File: src/rtl/clk_analyzer.sv
// Recovers clk1 duty cycle and phase offset relative to clk0 and reports them
// on parallel outputs and as a two-beat go/data frame matching clk_generator.
module clk_analyzer #(
    parameter int unsigned W      = 3,
    parameter int unsigned PERIOD = 8
) (
    input  logic         clk,
    input  logic         rst,
    input  logic         start,
    input  logic         clk0,
    input  logic         clk1,
    output logic         busy,
    output logic         valid,
    output logic         err,
    output logic [W-1:0] duty_o,
    output logic [W-1:0] phase_o,
    output logic         go_out,
    output logic [W-1:0] dataout
);

    localparam int unsigned CW = W + 1;
    localparam logic [CW-1:0] C_ONE      = CW'(1);
    localparam logic [CW-1:0] C_LAST     = CW'(PERIOD - 1);
    localparam logic [CW-1:0] C_ARM_LAST = CW'(2 * PERIOD - 1);

    typedef enum logic [2:0] {
        S_IDLE, S_ARM, S_PHASE, S_DUTY, S_EMIT1, S_EMIT2
    } state_t;

    state_t          r_state;
    logic [CW-1:0]   r_cnt;
    logic            r_p0;
    logic            r_p1;
    logic            r_any1;
    logic [W-1:0]    r_duty;
    logic [W-1:0]    r_phase;
    logic            r_busy;
    logic            r_valid;
    logic            r_err;
    logic [W-1:0]    r_duty_o;
    logic [W-1:0]    r_phase_o;
    logic            r_go;
    logic [W-1:0]    r_dataout;

    state_t          w_state_nxt;
    logic [CW-1:0]   w_cnt_nxt;
    logic            w_any1_nxt;
    logic [W-1:0]    w_duty_nxt;
    logic [W-1:0]    w_phase_nxt;
    logic            w_err_nxt;
    logic            w_busy_nxt;
    logic            w_valid_nxt;
    logic            w_go_nxt;
    logic [W-1:0]    w_dataout_nxt;
    logic [W-1:0]    w_duty_o_nxt;
    logic [W-1:0]    w_phase_o_nxt;
    logic            w_rise0;
    logic            w_rise1;

    assign w_rise0 = clk0 & ~r_p0;
    assign w_rise1 = clk1 & ~r_p1;

    // State, measurement datapath and registered outputs
    always_ff @(posedge clk) begin
        if (rst) begin
            r_state   <= S_IDLE;
            r_cnt     <= '0;
            r_p0      <= 1'b0;
            r_p1      <= 1'b0;
            r_any1    <= 1'b0;
            r_duty    <= '0;
            r_phase   <= '0;
            r_busy    <= 1'b0;
            r_valid   <= 1'b0;
            r_err     <= 1'b0;
            r_duty_o  <= '0;
            r_phase_o <= '0;
            r_go      <= 1'b0;
            r_dataout <= '0;
        end else begin
            r_state   <= w_state_nxt;
            r_cnt     <= w_cnt_nxt;
            r_p0      <= clk0;
            r_p1      <= clk1;
            r_any1    <= w_any1_nxt;
            r_duty    <= w_duty_nxt;
            r_phase   <= w_phase_nxt;
            r_busy    <= w_busy_nxt;
            r_valid   <= w_valid_nxt;
            r_err     <= w_err_nxt;
            r_duty_o  <= w_duty_o_nxt;
            r_phase_o <= w_phase_o_nxt;
            r_go      <= w_go_nxt;
            r_dataout <= w_dataout_nxt;
        end
    end

    // Next state and measurement updates
    always_comb begin
        w_state_nxt = r_state;
        w_cnt_nxt   = r_cnt;
        w_any1_nxt  = r_any1;
        w_duty_nxt  = r_duty;
        w_phase_nxt = r_phase;
        w_err_nxt   = 1'b0;
        case (r_state)
            S_IDLE: begin
                if (start) begin
                    w_state_nxt = S_ARM;
                    w_cnt_nxt   = '0;
                end
            end
            S_ARM: begin
                if (w_rise0) begin
                    w_cnt_nxt  = C_ONE;
                    w_any1_nxt = clk1;
                    if (w_rise1) begin
                        w_phase_nxt = '0;
                        w_state_nxt = S_DUTY;
                    end else begin
                        w_state_nxt = S_PHASE;
                    end
                end else if (r_cnt == C_ARM_LAST) begin
                    w_err_nxt   = 1'b1;
                    w_state_nxt = S_IDLE;
                end else begin
                    w_cnt_nxt = r_cnt + C_ONE;
                end
            end
            S_PHASE: begin
                if (w_rise1) begin
                    w_phase_nxt = r_cnt[W-1:0];
                    w_cnt_nxt   = C_ONE;
                    w_state_nxt = S_DUTY;
                end else if (r_cnt == C_LAST) begin
                    // No clk1 rise in a full period: flat low is a valid 0/0 result
                    if (r_any1 | clk1) begin
                        w_err_nxt   = 1'b1;
                        w_state_nxt = S_IDLE;
                    end else begin
                        w_duty_nxt  = '0;
                        w_phase_nxt = '0;
                        w_state_nxt = S_EMIT1;
                    end
                end else begin
                    w_cnt_nxt  = r_cnt + C_ONE;
                    w_any1_nxt = r_any1 | clk1;
                end
            end
            S_DUTY: begin
                if (!clk1) begin
                    w_duty_nxt  = r_cnt[W-1:0];
                    w_state_nxt = S_EMIT1;
                end else if (r_cnt == C_LAST) begin
                    w_err_nxt   = 1'b1;
                    w_state_nxt = S_IDLE;
                end else begin
                    w_cnt_nxt = r_cnt + C_ONE;
                end
            end
            S_EMIT1: w_state_nxt = S_EMIT2;
            S_EMIT2: w_state_nxt = S_IDLE;
            default: w_state_nxt = S_IDLE;
        endcase
    end

    // Output values for the upcoming state
    always_comb begin
        w_busy_nxt    = (w_state_nxt != S_IDLE);
        w_valid_nxt   = 1'b0;
        w_go_nxt      = 1'b0;
        w_dataout_nxt = '0;
        w_duty_o_nxt  = r_duty_o;
        w_phase_o_nxt = r_phase_o;
        if (w_state_nxt == S_EMIT1) begin
            w_valid_nxt   = 1'b1;
            w_go_nxt      = 1'b1;
            w_dataout_nxt = w_duty_nxt;
            w_duty_o_nxt  = w_duty_nxt;
            w_phase_o_nxt = w_phase_nxt;
        end else if (w_state_nxt == S_EMIT2) begin
            w_go_nxt      = 1'b1;
            w_dataout_nxt = r_phase;
        end
    end

    assign busy    = r_busy;
    assign valid   = r_valid;
    assign err     = r_err;
    assign duty_o  = r_duty_o;
    assign phase_o = r_phase_o;
    assign go_out  = r_go;
    assign dataout = r_dataout;

endmodule

File: config.mk
export PLATFORM = asap7
export DESIGN_NAME = clk_analyzer
export DESIGN_NICKNAME = d
export VERILOG_FILES = /design/src/rtl/clk_analyzer.sv
export SDC_FILE = /design/constraint.sdc
export NUM_CORES = 1
export LEC_CHECK = 0
export BUFFER_PORTS_ARGS = -buffer_cell BUFx3_ASAP7_75t_R
export CORE_MARGIN = 1
export CORE_UTILIZATION = 30
export CORNER = BC
export CTS_BUF_LIST = BUFx8_ASAP7_75t_R
export DETAILED_ROUTE_END_ITERATION = 16
export PLACE_DENSITY = 0.55
export SETUP_SLACK_MARGIN = 30.0
export SYNTH_ARGS = -nofsm -noshare
export SYNTH_HDL_FRONTEND = slang
export SYNTH_SLANG_ARGS = --single-unit
File: constraint.sdc
# times in ps, capacitances in fF
create_clock -name clk -period 560 [get_ports clk]
set_clock_uncertainty 15 [all_clocks]
set_input_delay 56 -clock clk [delete_from_list [all_inputs] [get_ports clk]]
set_output_delay 56 -clock clk [all_outputs]
set_load 5 [all_outputs]
# Word-level counts from Yosys, hierarchy flattened
# Index checks and enable logic that the tools add are counted.
# classes
mux	45
n_reduce_logical	6
add_sub_neg	1
n_eq_ne	14
bitwise_logic	5
# op_table
operator	count
two-way mux 3 bit	19
two-way mux 4 bit	6
one-hot mux 4 bit (4 select lines)	1
one-hot mux 3 bit (5 select lines)	1
two-way mux 1 bit	14
one-hot mux 3 bit (2 select lines)	2
inequality test 2 bit (second input constant)	5
== test 3 bit (second input constant)	3
AND reduction 4 bit	2
== test 3 x 2 -> 1 bit (second input constant)	2
adder 4 x 1 -> 4 bit (second input constant)	1
== test 4 x 3 -> 1 bit (second input constant)	1
== test 4 bit (second input constant)	1
nonzero test 4 bit	1
== test 3 x 1 -> 1 bit (second input constant)	1
zero test 3 bit	1
inequality test 3 bit (second input constant)	1
one-hot mux 1 bit (3 select lines)	1
nonzero test 3 bit	1
AND 1 bit	2
inverter 1 bit	2
one-hot mux 1 bit (2 select lines)	1
nonzero test 2 bit	1
OR 1 bit	1
# totals
ff_bits	29
in_bits	5
word_cells	85
output_inout_bits	13

# Depth between registers and ports, before layout
# Gate-level depths: netlist of the first run.
# logic_depth
word_depth	8
depth_mapped	7
depth_no_buf	5

# Least setup slack after synthesis of the first run
# Ideal clock, no wire load.
# synth_path
kind	input -> register
start	input clk1
end	register r_phase_o[0] (netlist: phase_o[0])
required_ps	529.6
cell_stages	6
n_path_buf	1
setup_ps	15.4
setup_slack_ps	349.3
t_arrival_ps	180.3
path_cell_list	BUFx6f -> AND4x2 -> OR4x1 -> OA211x2 -> OR4x1 -> NAND2x2
# synth_via
elab_chain_len	6
word_cells_on_any_way	16
classes_between	eq/ne (1); mux (13); bitwise (2)
# synth_rtl
element	line_no	text
start: declaration	11	input logic clk1,
OR 1 bit	137	if (r_any1 | clk1) begin
two-way mux 3 bit	137	
two-way mux 3 bit	135	end else if (r_cnt == C_LAST) begin
two-way mux 3 bit	131	if (w_rise1) begin
one-hot mux 3 bit (5 select lines)	106	case (r_state)
== test 3 bit	175	if (w_state_nxt == S_EMIT1) begin
end signal: assignment	92	r_phase_o <= w_phase_o_nxt;
end: declaration	41	logic [W-1:0] r_phase_o;
# Several ways; a longest one is shown, not always the timed one.
# A chain may end at the register's enable or synchronous reset.

==> out/qor.txt, run 1 <==
outcome -> finished, final reports clean
setup bufs post-CTS -> 0
largest net degree at the start of global routing -> 21
Post-DP Area -> 23.2 µm²
layout overhead on the synthesized area -> 12.1%
Port Buffer Count -> 17
min-delay src -> clk0
synthesized area -> 21.3 µm²
Post-CTS Hold Buffers -> 0
share of layout cells above drive strength 1 -> 0.311
CORE AREA -> 67.8 µm²
full die area -> 109 µm²
Worst R2R Path Depth -> 5
leakage -> 15.1 nW
drt initial violations -> 79
CTS sink cnt -> 25
Net Count, Synth -> 180
unrepaired setup endpoints after global routing -> no
pwr/cell area -> 6490 nW/µm²
fill cell count -> 333
CTS Buf Count -> 3
reg2reg end -> phase_o[0]
Total Routing Usage GR -> 0.0444
clk root buf -> BUFx8
Setup WS pre-CTS -> 327 ps
sequential area share after synthesis -> 0.343
startpoint class of the critical path -> flip-flop
Antenna Cells -> 0
worst-margin pin slew -> 113 ps
vias per cell -> 6.23
Starting Density -> 0.314
Final GP Congestion -> 0.504
Period Utilization, post-route -> 0.421
DRC viols -> 0
drt pass-1 iters -> 3
#FFs+latches synth -> 25
setup_tns -> 0 ps
total grt overflow -> 0
R2R Path Start -> r_state[2]
final-stage net count -> 189
PnR worst setup slack -> 324 ps
Critical path origin -> r_state[2]
first-pass GRT wire length -> 633 µm
M3 wire len -> 179 µm
Final Hold Viols -> 0
Tightest Hold Check Type -> in -> reg
worst skew pair latency -> 36 ps
final WL -> 389 µm
I/O pin count -> 18
Worst Setup End Kind -> output pin
placed insts -> 239
synth unique cells -> 31
R2R Setup Slk -> 327 ps
final hold slack -> 20.1 ps
Clock Pin Slew Worst Setup and Hold Paths -> 15 ps
Chip Width -> 10.4 µm
CP Max Fanout -> 20
Die H -> 10.4 µm
vias in the first global route -> 1321
Design Area, Final -> 23.8 µm²
H-tree depth -> 1
share of flip-flops with an asynchronous set or reset -> 0
WL per Instance -> 1.60 µm
Worst setup endpoint -> go_out
Mean Syn Cell Area -> 0.121 µm²
Finished Layout Cells -> 243
VDD IR max -> 1.57 mV
Peak Freq -> 4240 MHz
post-detail-place hpwl -> 286 µm
Mapped Cells -> 175
Crit Path Category -> reg -> out
maxcap violations -> 0
yosys warns -> 1
CP Data Arrival Time -> 165 ps
Final Max Slew Viols -> 0
final worst path period need -> 236 ps
setup violators final -> 0
CTS tree -> done
top_reg_cell synth -> DFFHQNx1
post-CTS sizing -> 0
maximum buffer depth of the clock tree -> 2
Slew Limit Headroom -> 0.648
WP data required -> 489 ps
# rows -> 30
via count -> 1515
remaining antenna violation count -> 0
DR WL M4 -> 37 µm
WL M2 -> 165 µm
report_power, final:
group	total [mW]	switching, mW	internal [mW]
registers	0.0764	0.00575	0.0706
clock network	0.0488	0.0232	0.0255
logic	0.0296	0.0150	0.0146
total	0.155	0.0440	0.111
metal layers:
| metal | global-route usage | vias to the layer above | share of wire |
|---|---|---|---|
| M5 | 0.00807 | 0 | 0.018 |
| M1 | - | 625 | - |
| M6 | 0 | 0 | 0 |
| M3 | 0.0821 | 96 | 0.46 |
| M4 | 0.0177 | 12 | 0.095 |
| M7 | 0 | - | 0 |
| M2 | 0.108 | 782 | 0.42 |
cells in the final DEF (no fill, tap or decap), drive strengths merged:
| cell | n |
|---|---|
| DFFHQN | 25 |
| INV | 24 |
| BUF | 20 |
| OR3 | 14 |
| AO21 | 13 |
| NAND2 | 12 |
| AND3 | 10 |
| OR4 | 10 |
| OA21 | 9 |
| NOR2 | 7 |
| OA211 | 7 |
| AND2 | 7 |
| AOI21 | 5 |
| AND4 | 5 |
| AND5 | 4 |
| OR2 | 2 |
| OAI21 | 2 |
| AO32 | 2 |
| NOR3 | 1 |
| XOR2 | 1 |
| NAND3 | 1 |
| AO221 | 1 |
| OA31 | 1 |
kinds of logic (layout without fill, tap and decap cells):
family	after synthesis	after routing	share of synthesized area
compound gates	40	40	0.202
xor+xnor	1	1	0.00754
buf+inv	36	44	0.110
flops	25	25	0.343
simple gates	73	73	0.337
layout make-up:
type                       instances  area, µm²  share of cell area
inverter                          23       1.06              0.0447
clock buffer                       3      0.525              0.0220
tap                               60       1.75              0.0734
multi-input combinational        114       11.6               0.488
clock inverter                     1     0.0875             0.00367
sequential                        25       7.29               0.306
timing repair buffer              17       1.49              0.0624
synth_stat cells, drive strengths merged, types with 4 or more instances:
cell type   n  area share
NOR2        7       0.029
AND4        5       0.025
OR3        14       0.058
OA211       7       0.038
INV        23       0.050
AND2        7       0.029
AO21       13       0.053
AOI21       5       0.027
DFFHQN     25        0.34
NAND2      12       0.055
OR4        10       0.049
OA21        9       0.043
AND5        4       0.022
BUF        13       0.060
AND3       10       0.041
sequential cells by signal, summed over array words and instances (netlist names):
signal   count
r_p1         1
r_any1       1
r_p0         1
duty_o       3
r_state      3
r_phase      3
phase_o      3
busy         1
valid        1
r_cnt        4
err          1
dataout      3
worst max-delay path, cell delays in order (launching register included):
cell and delay [ps]:
DFFHQNx1 83, INVx4 19, BUFx3 22
through the flow:
| stage | util | power (mW) |
|---|---|---|
| after floorplan | - | 0.107 |
| after global placement | 0.342 | 0.108 |
| after detailed placement | 0.342 | 0.108 |
| after CTS | 0.351 | 0.156 |
| after global routing | 0.351 | 0.159 |
| final | 0.351 | 0.155 |
worst min-delay path by stage:
stage | endpoint | slack [ps] | depth (start not counted)
after floorplan | phase_o[1] | 26 | 2
after global placement | phase_o[1] | 27 | 2
after detailed placement | phase_o[1] | 27 | 2
after CTS | r_p0 | 20 | 2
after global routing | r_p0 | 20 | 2
final | r_p0 | 20 | 2
Note: power is estimated with default switching activity, not from simulation.
==> inputs of run 2 (changes only) <==
ABC_AREA = 1   (was not set)
clock period = 228 ps   (was 560 ps; I/O delays follow)
==> run 2 against run 1 <==
Effect of this change: critical path type is now reg -> reg; critical path depth rose by 5; sequential share of layout area fell by 3.8 points; largest power group unchanged; global-route usage barely moved; clock-buffer cell count did not move; highest routed layer unchanged; final cell count rose by 14%; sequential cell count did not move.
==> out/qor.txt, run 2 <==
outcome -> finished, final reports clean
grt M3 use -> 0.0915 (+0.00938)
leading cell type in the layout, fill and taps excluded -> INVx1
CORE AREA -> 75.1 µm² (+11%)
GRT Max-Usage Layer -> M2
Clock Pin Slew Worst Setup and Hold Paths -> 14 ps (about the same)
synth unique cells -> 26 (-16%)
Antenna Cells -> 0 (unchanged)
CTS Buf Count -> 3 (unchanged)
WL per Instance -> 1.40 µm (-13%)
via count -> 1453 (-4.1%)
max FFs per register -> 4 (unchanged)
remaining antenna violation count -> 0 (unchanged)
Crit Path Category -> reg -> reg
Mapped Cells -> 186 (+6.3%)
slowest cell on the critical path -> DFFHQNx2
leakage -> 17.2 nW (+14%)
commonest cells after routing, fill and taps aside -> INVx1 (27), NOR2x1 (26), BUFx3 (23)
total grt overflow -> 0 (unchanged)
Starting Density -> 0.304 (-0.00921)
pwr/cell area -> 17200 nW/µm² (+160%)
setup_tns -> 0 ps (unchanged)
clock network fraction of total power -> 0.259 (-0.056)
vias per cell -> 5.25 (-16%)
area leader, netlist -> DFFHQNx1
Chip Width -> 10.7 µm (+3.0%)
Synth top cells by count -> INVx1 (27), NOR2x1 (27), DFFHQNx1 (25), NAND2x1 (20), AOI21x1 (19)
top_reg_cell synth -> DFFHQNx1
Peak Freq -> 5250 MHz
VDD IR max -> 3.67 mV (+130%)
share of flip-flops with an asynchronous set or reset -> 0 (unchanged)
Slew Limit Headroom -> 0.719 (+0.0705)
first-pass GRT wire length -> 634 µm (+0.16%)
drt pass-1 iters -> 2 (-1)
post-synth top area share -> 0.319 (-0.0241)
Logic pwr share -> 0.333 (+0.142)
Port Buffer Count -> 17 (unchanged)
Die H -> 10.7 µm (+3.0%)
switch share -> 0.350 (+0.0659)
Mean Syn Cell Area -> 0.123 µm² (+1.2%)
final WL -> 387 µm (-0.51%)
#FFs+latches synth -> 25 (unchanged)
I/O pin count -> 18 (unchanged)
internal power -> 0.305 mW (+180%)
unrepaired setup endpoints after global routing -> no
Worst Setup End Kind -> flip-flop
Net Count, Synth -> 191 (+6.1%)
Largest stage delay, worst path -> 55 ps (-28 ps)
Cell Chain, Critical Path -> INVx1, NAND3x2, INVx2, AOI21x1, BUFx6f, AO21x1, NOR2x1
Tightest Hold Check Type -> in -> reg
# rows -> 32 (+6.7%)
drt initial violations -> 24 (-70%)
post-detail-place hpwl -> 310 µm (+8.4%)
share of layout cells above drive strength 1 -> 0.296 (-0.0157)
Period Utilization, post-route -> 0.835
CTS tree -> done
CTS sink cnt -> 25 (unchanged)
final-stage net count -> 219 (+16%)
Biggest register -> r_cnt
P_sw -> 0.164 mW (+270%)
Seq pwr share -> 0.408 (-0.086)
R2R Setup Slk -> 38 ps (-290 ps)
WP data required -> 242 ps (-247 ps)
final worst path period need -> 190 ps
Area contributors post-synth -> DFFHQNx1 (32%), NOR2x1 (10%), AOI21x1 (9.7%)
DRC viols -> 0 (unchanged)
clk root buf -> BUFx8
maximum buffer depth of the clock tree -> 2 (unchanged)
CP Data Arrival Time -> 204 ps (+39 ps)
M2 Use GR -> 0.100 (-0.00843)
Final Max Slew Viols -> 0 (unchanged)
H-tree depth -> 1 (unchanged)
total power -> 0.470 mW (+200%)
Final Hold Viols -> 0 (unchanged)
synthesized area -> 22.9 µm² (+7.5%)
CP Max Fanout -> 12 (-40%)
Final GP Congestion -> 0.519 (+3.0%)
M4 Track Usage GR -> 0.0104 (-0.00734)
worst-margin pin slew -> 90.0 ps (-22.6 ps)
sequential area share after synthesis -> 0.319 (-0.0241)
setup violators final -> 0 (unchanged)
vias in the first global route -> 1453 (+10%)
maxcap violations -> 0 (unchanged)
worst skew pair latency -> 35 ps (about the same)
layout overhead on the synthesized area -> 19.6%
largest net degree at the start of global routing -> 17 (-19%)
yosys warns -> 1 (unchanged)
startpoint class of the critical path -> flip-flop
Total Routing Usage GR -> 0.0445 (+0.000172)
full die area -> 115 µm² (+6.1%)
[run 2: cell types whose count changed after synthesis, moves of 6 or more]
cell / delta
OR3x1: -14
OA211x2: -7
NOR2x1: +20
NAND2x1: +10
OAI21x1: +16
OR4x1: -9
AND3x1: -7
AOI21x1: +14
INVx1: +6
[run 2: area by class of cell]
class	instances	area, µm²
multi-input combinational	123	13.3
fill	393	47.8
sequential	25	7.33
clock inverter	1	0.0875
inverter	32	1.60
clock buffer	3	0.525
tap	64	1.87
timing repair buffer	29	2.60
[run 2: power by group through the flow]
stage                     clock network [mW]  logic (mW)  registers (mW)
after floorplan                            0       0.129           0.196
after global placement                     0       0.148           0.199
after detailed placement                   0       0.148           0.199
after CTS                              0.123       0.151           0.193
after global routing                   0.128       0.163           0.192
final                                  0.122       0.156           0.192
[run 2: per-stage QoR]
stage	worst slack, ps	instances	util	cell area [µm²]	hold slack (ps)
after detailed placement	18.9	265	0.345	25.9	22.0
after CTS	31.4	274	0.359	27.0	4.88
after global placement	21.3	265	0.345	25.9	22.0
final	37.6	277	0.364	27.4	4.42
after global routing	31.2	277	0.364	27.4	6.12
after floorplan	32.4	186	-	22.9	9.95
[run 2: path summary, 6_finish.rpt]
check / depth (start not counted) / startpoint / to
worst max register to register: 7 / r_state[1] / duty_o[0]
worst min-delay path: 3 / rst / err
worst max-delay path: 7 / r_state[1] / duty_o[0]
worst min register to register: 3 / phase_o[1] / phase_o[1]
[run 2: timing repair]
item	in CTS	in global routing
endpoints found under the setup margin	3	9
hold endpoints to repair	13	0
hold buffers	4	0
resized for setup	2	3
setup buffers	1	3
[run 2: worst max-delay path: cells and delay by family, from the launching register on]
| family | cells | cell delay, ps |
|---|---|---|
| AO/OA/AOI/OAI | 2 | 31 |
| buffers and inverters | 3 | 53 |
| flip-flops | 1 | 55 |
| AND/OR/NAND/NOR | 2 | 24 |
[run 2: kinds of logic (layout without fill, tap and decap cells)]
family,Yosys count,count (layout),share of synthesized area
xor gates and xnor gates,1,1,0.00702
AOI/OAI and AO/OA,51,51,0.247
buffers and inverters,38,65,0.103
and+or+nand+nor,71,71,0.324
DFF,25,25,0.319
[run 2: metal layers]
layer	vias to the layer above	routed length, µm
M4	13	19
M5	0	13
M1	634	-
M2	766	165
M3	40	189
M6	0	0
M7	-	0
==> inputs of run 3 (changes only) <==
ABC_AREA = 0   (was 1)
clock period = 196 ps   (was 228 ps; I/O delays follow)
==> run 3 against run 2 <==
Effect of this change: the flow now finishes with violations (negative hold slack); clock power rose by 20%; via count rose by 13%; total power is 2.6% higher; design area about the same; worst hold slack lost 4.7 ps; first-iteration DRC count grew 63%; sequential cell count did not move; maximum frequency is 1.1% higher; critical endpoint is now phase_o[2]; largest power group unchanged.
==> out/qor.txt, run 3 (same netlist as run 1, synthesis figures left out) <==
Antenna Cells -> 0 (unchanged)
slowest cell on the critical path -> DFFHQNx2
failing checks -> negative hold slack
CORE AREA -> 67.8 µm² (-9.7%)
CP Max Fanout -> 6 (-6)
maxcap violations -> 0 (unchanged)
CP bufs+invs -> 1 (-2)
Largest stage delay, worst path -> 56 ps (about the same)
first-pass GRT wire length -> 711 µm (+12%)
drt pass-1 iters -> 2 (unchanged)
Starting Density -> 0.314 (+0.00921)
Slew Limit Headroom -> 0.833 (+0.114)
VDD IR max -> 6.40 mV (+74%)
Clock Pin Slew Worst Setup and Hold Paths -> 18 ps (+4 ps)
share of layout cells above drive strength 1 -> 0.451 (+0.155)
final-stage net count -> 219 (unchanged)
pwr/cell area -> 17600 nW/µm² (+2.5%)
leading cell type in the layout, fill and taps excluded -> BUFx3
WP data required -> 211 ps (-31 ps)
via count -> 1639 (+13%)
remaining antenna violation count -> 0 (unchanged)
full die area -> 109 µm² (-5.7%)
Worst R2R Path Depth -> 5 (-2)
Most common cell on crit path -> OR4x1
Worst Setup End Kind -> flip-flop
Final GP Congestion -> 0.498 (-4.2%)
Critical path origin -> r_state[1]
leakage -> 19.1 nW (+12%)
outcome -> finished, violations left
unrepaired setup endpoints after global routing -> yes
CP top delay family -> simple AND/OR/NAND/NOR gates
drt initial violations -> 39 (+63%)
largest net degree at the start of global routing -> 20 (+3)
Worst setup endpoint -> phase_o[2]
Port Buffer Count -> 17 (unchanged)
commonest cells after routing, fill and taps aside -> BUFx3 (36), DFFHQNx1 (23), INVx1 (21)
vias per cell -> 6.00 (+14%)
setup violators final -> 0 (unchanged)
setup_tns -> 0 ps (unchanged)
R2R Setup Slk -> 8 ps (-30 ps)
startpoint class of the critical path -> flip-flop
CP Data Arrival Time -> 203 ps (about the same)
Period Utilization, post-route -> 0.961 (+0.126)
fill cell count -> 339 (-14%)
Peak Freq -> 5310 MHz (+1.1%)
Final Hold Viols -> 2 (+2)
Die H -> 10.4 µm (-2.9%)
Total Routing Usage GR -> 0.0495 (+0.00493)
# rows -> 30 (-6.3%)
CTS Buf Count -> 3 (unchanged)
I/O pin count -> 18 (unchanged)
maximum buffer depth of the clock tree -> 2 (unchanged)
final hold slack -> -0.313 ps (-4.73 ps)
final worst path period need -> 188 ps (-2.12 ps)
reg2reg end -> phase_o[2]
Crit Path Category -> reg -> reg
vias in the first global route -> 1500 (+3.2%)
H-tree depth -> 1 (unchanged)
layout overhead on the synthesized area -> 28.7%
final WL -> 436 µm (+13%)
Cell Chain, Critical Path -> BUFx6f, OR4x1, OA211x2, OR4x1, NAND2x2
post-detail-place hpwl -> 316 µm (+2.0%)
clk root buf -> BUFx8
Biggest register -> r_cnt
Chip Width -> 10.4 µm (-2.9%)
worst skew pair latency -> 37 ps (+2 ps)
Tightest Hold Check Type -> in -> reg
Final Max Slew Viols -> 0 (unchanged)
worst-margin pin slew -> 53.5 ps (-36.5 ps)
CTS tree -> done
DRC viols -> 0 (unchanged)
total grt overflow -> 0 (unchanged)
R2R Path Start -> r_state[1]
WP depth -> 5 (-2)
CTS sink cnt -> 25 (unchanged)
WL per Instance -> 1.60 µm (+14%)
max FFs per register -> 4 (unchanged)
==> run 3: repair_timing <==
action | CTS | global route
setup buffers | 6 | 0
endpoints found under the hold margin | 15 | 0
endpoints found under the setup margin | 23 | 22
pin swaps | 20 | 10
gates resized for setup | 7 | 4
hold buffers | 6 | 0
==> run 3: metal layers <==
layer / up-vias / GRT usage / wire (µm)
M4: 10 / 0.0159 / 37
M5: 0 / 0.0111 / 8
M3: 79 / 0.0906 / 198
M2: 866 / 0.123 / 191
M7: - / 0 / 0
M1: 684 / - / -
M6: 0 / 0 / 0
==> run 3: where the power goes <==
| part | switching (mW) | internal, mW |
|---|---|---|
| Sequential | 0.00872 | 0.202 |
| Clock | 0.0712 | 0.0748 |
| Combinational | 0.0595 | 0.0657 |
| Total | 0.139 | 0.342 |
==> run 3: worst min-delay path by stage <==
stage	from	endpoint	depth (start not counted)
after detailed placement	clk0	r_p0	2
after CTS	rst	phase_o[2]	4
after global placement	clk0	r_p0	2
after global routing	rst	phase_o[0]	4
final	rst	phase_o[2]	4
after floorplan	clk0	r_p0	1
==> run 3: layout make-up <==
cell class | count | area [µm²] | share of cell area
timing repair buffer | 47 | 4.32 | 0.158
multi-input combinational | 114 | 12.2 | 0.448
clock inverter | 1 | 0.117 | 0.00426
tap | 60 | 1.75 | 0.0639
sequential | 25 | 7.32 | 0.267
inverter | 23 | 1.09 | 0.0400
clock buffer | 3 | 0.525 | 0.0192
==> run 3: worst register-to-register path: cells and delay by family, from the launching register on <==
kind,cells,stage delay (ps)
AO/OA/AOI/OAI,1,23
buffers and inverters,1,21
flip-flops,1,56
AND/OR/NAND/NOR,3,66
==> run 3: metrics by stage <==
stage          cells  instance area [µm²]   util  setup slack [ps]  power, mW
6_report         273                 27.4  0.404              7.74      0.482
3_5_place_dp     257                 25.1  0.370             -2.89      0.328
5_1_grt          273                 27.4  0.404              4.16      0.494
4_1_cts          273                 27.2  0.402              8.38      0.482
2_1_floorplan    175                 21.5      -             0.161      0.309
3_3_place_gp     257                 25.1  0.370             -3.77      0.329
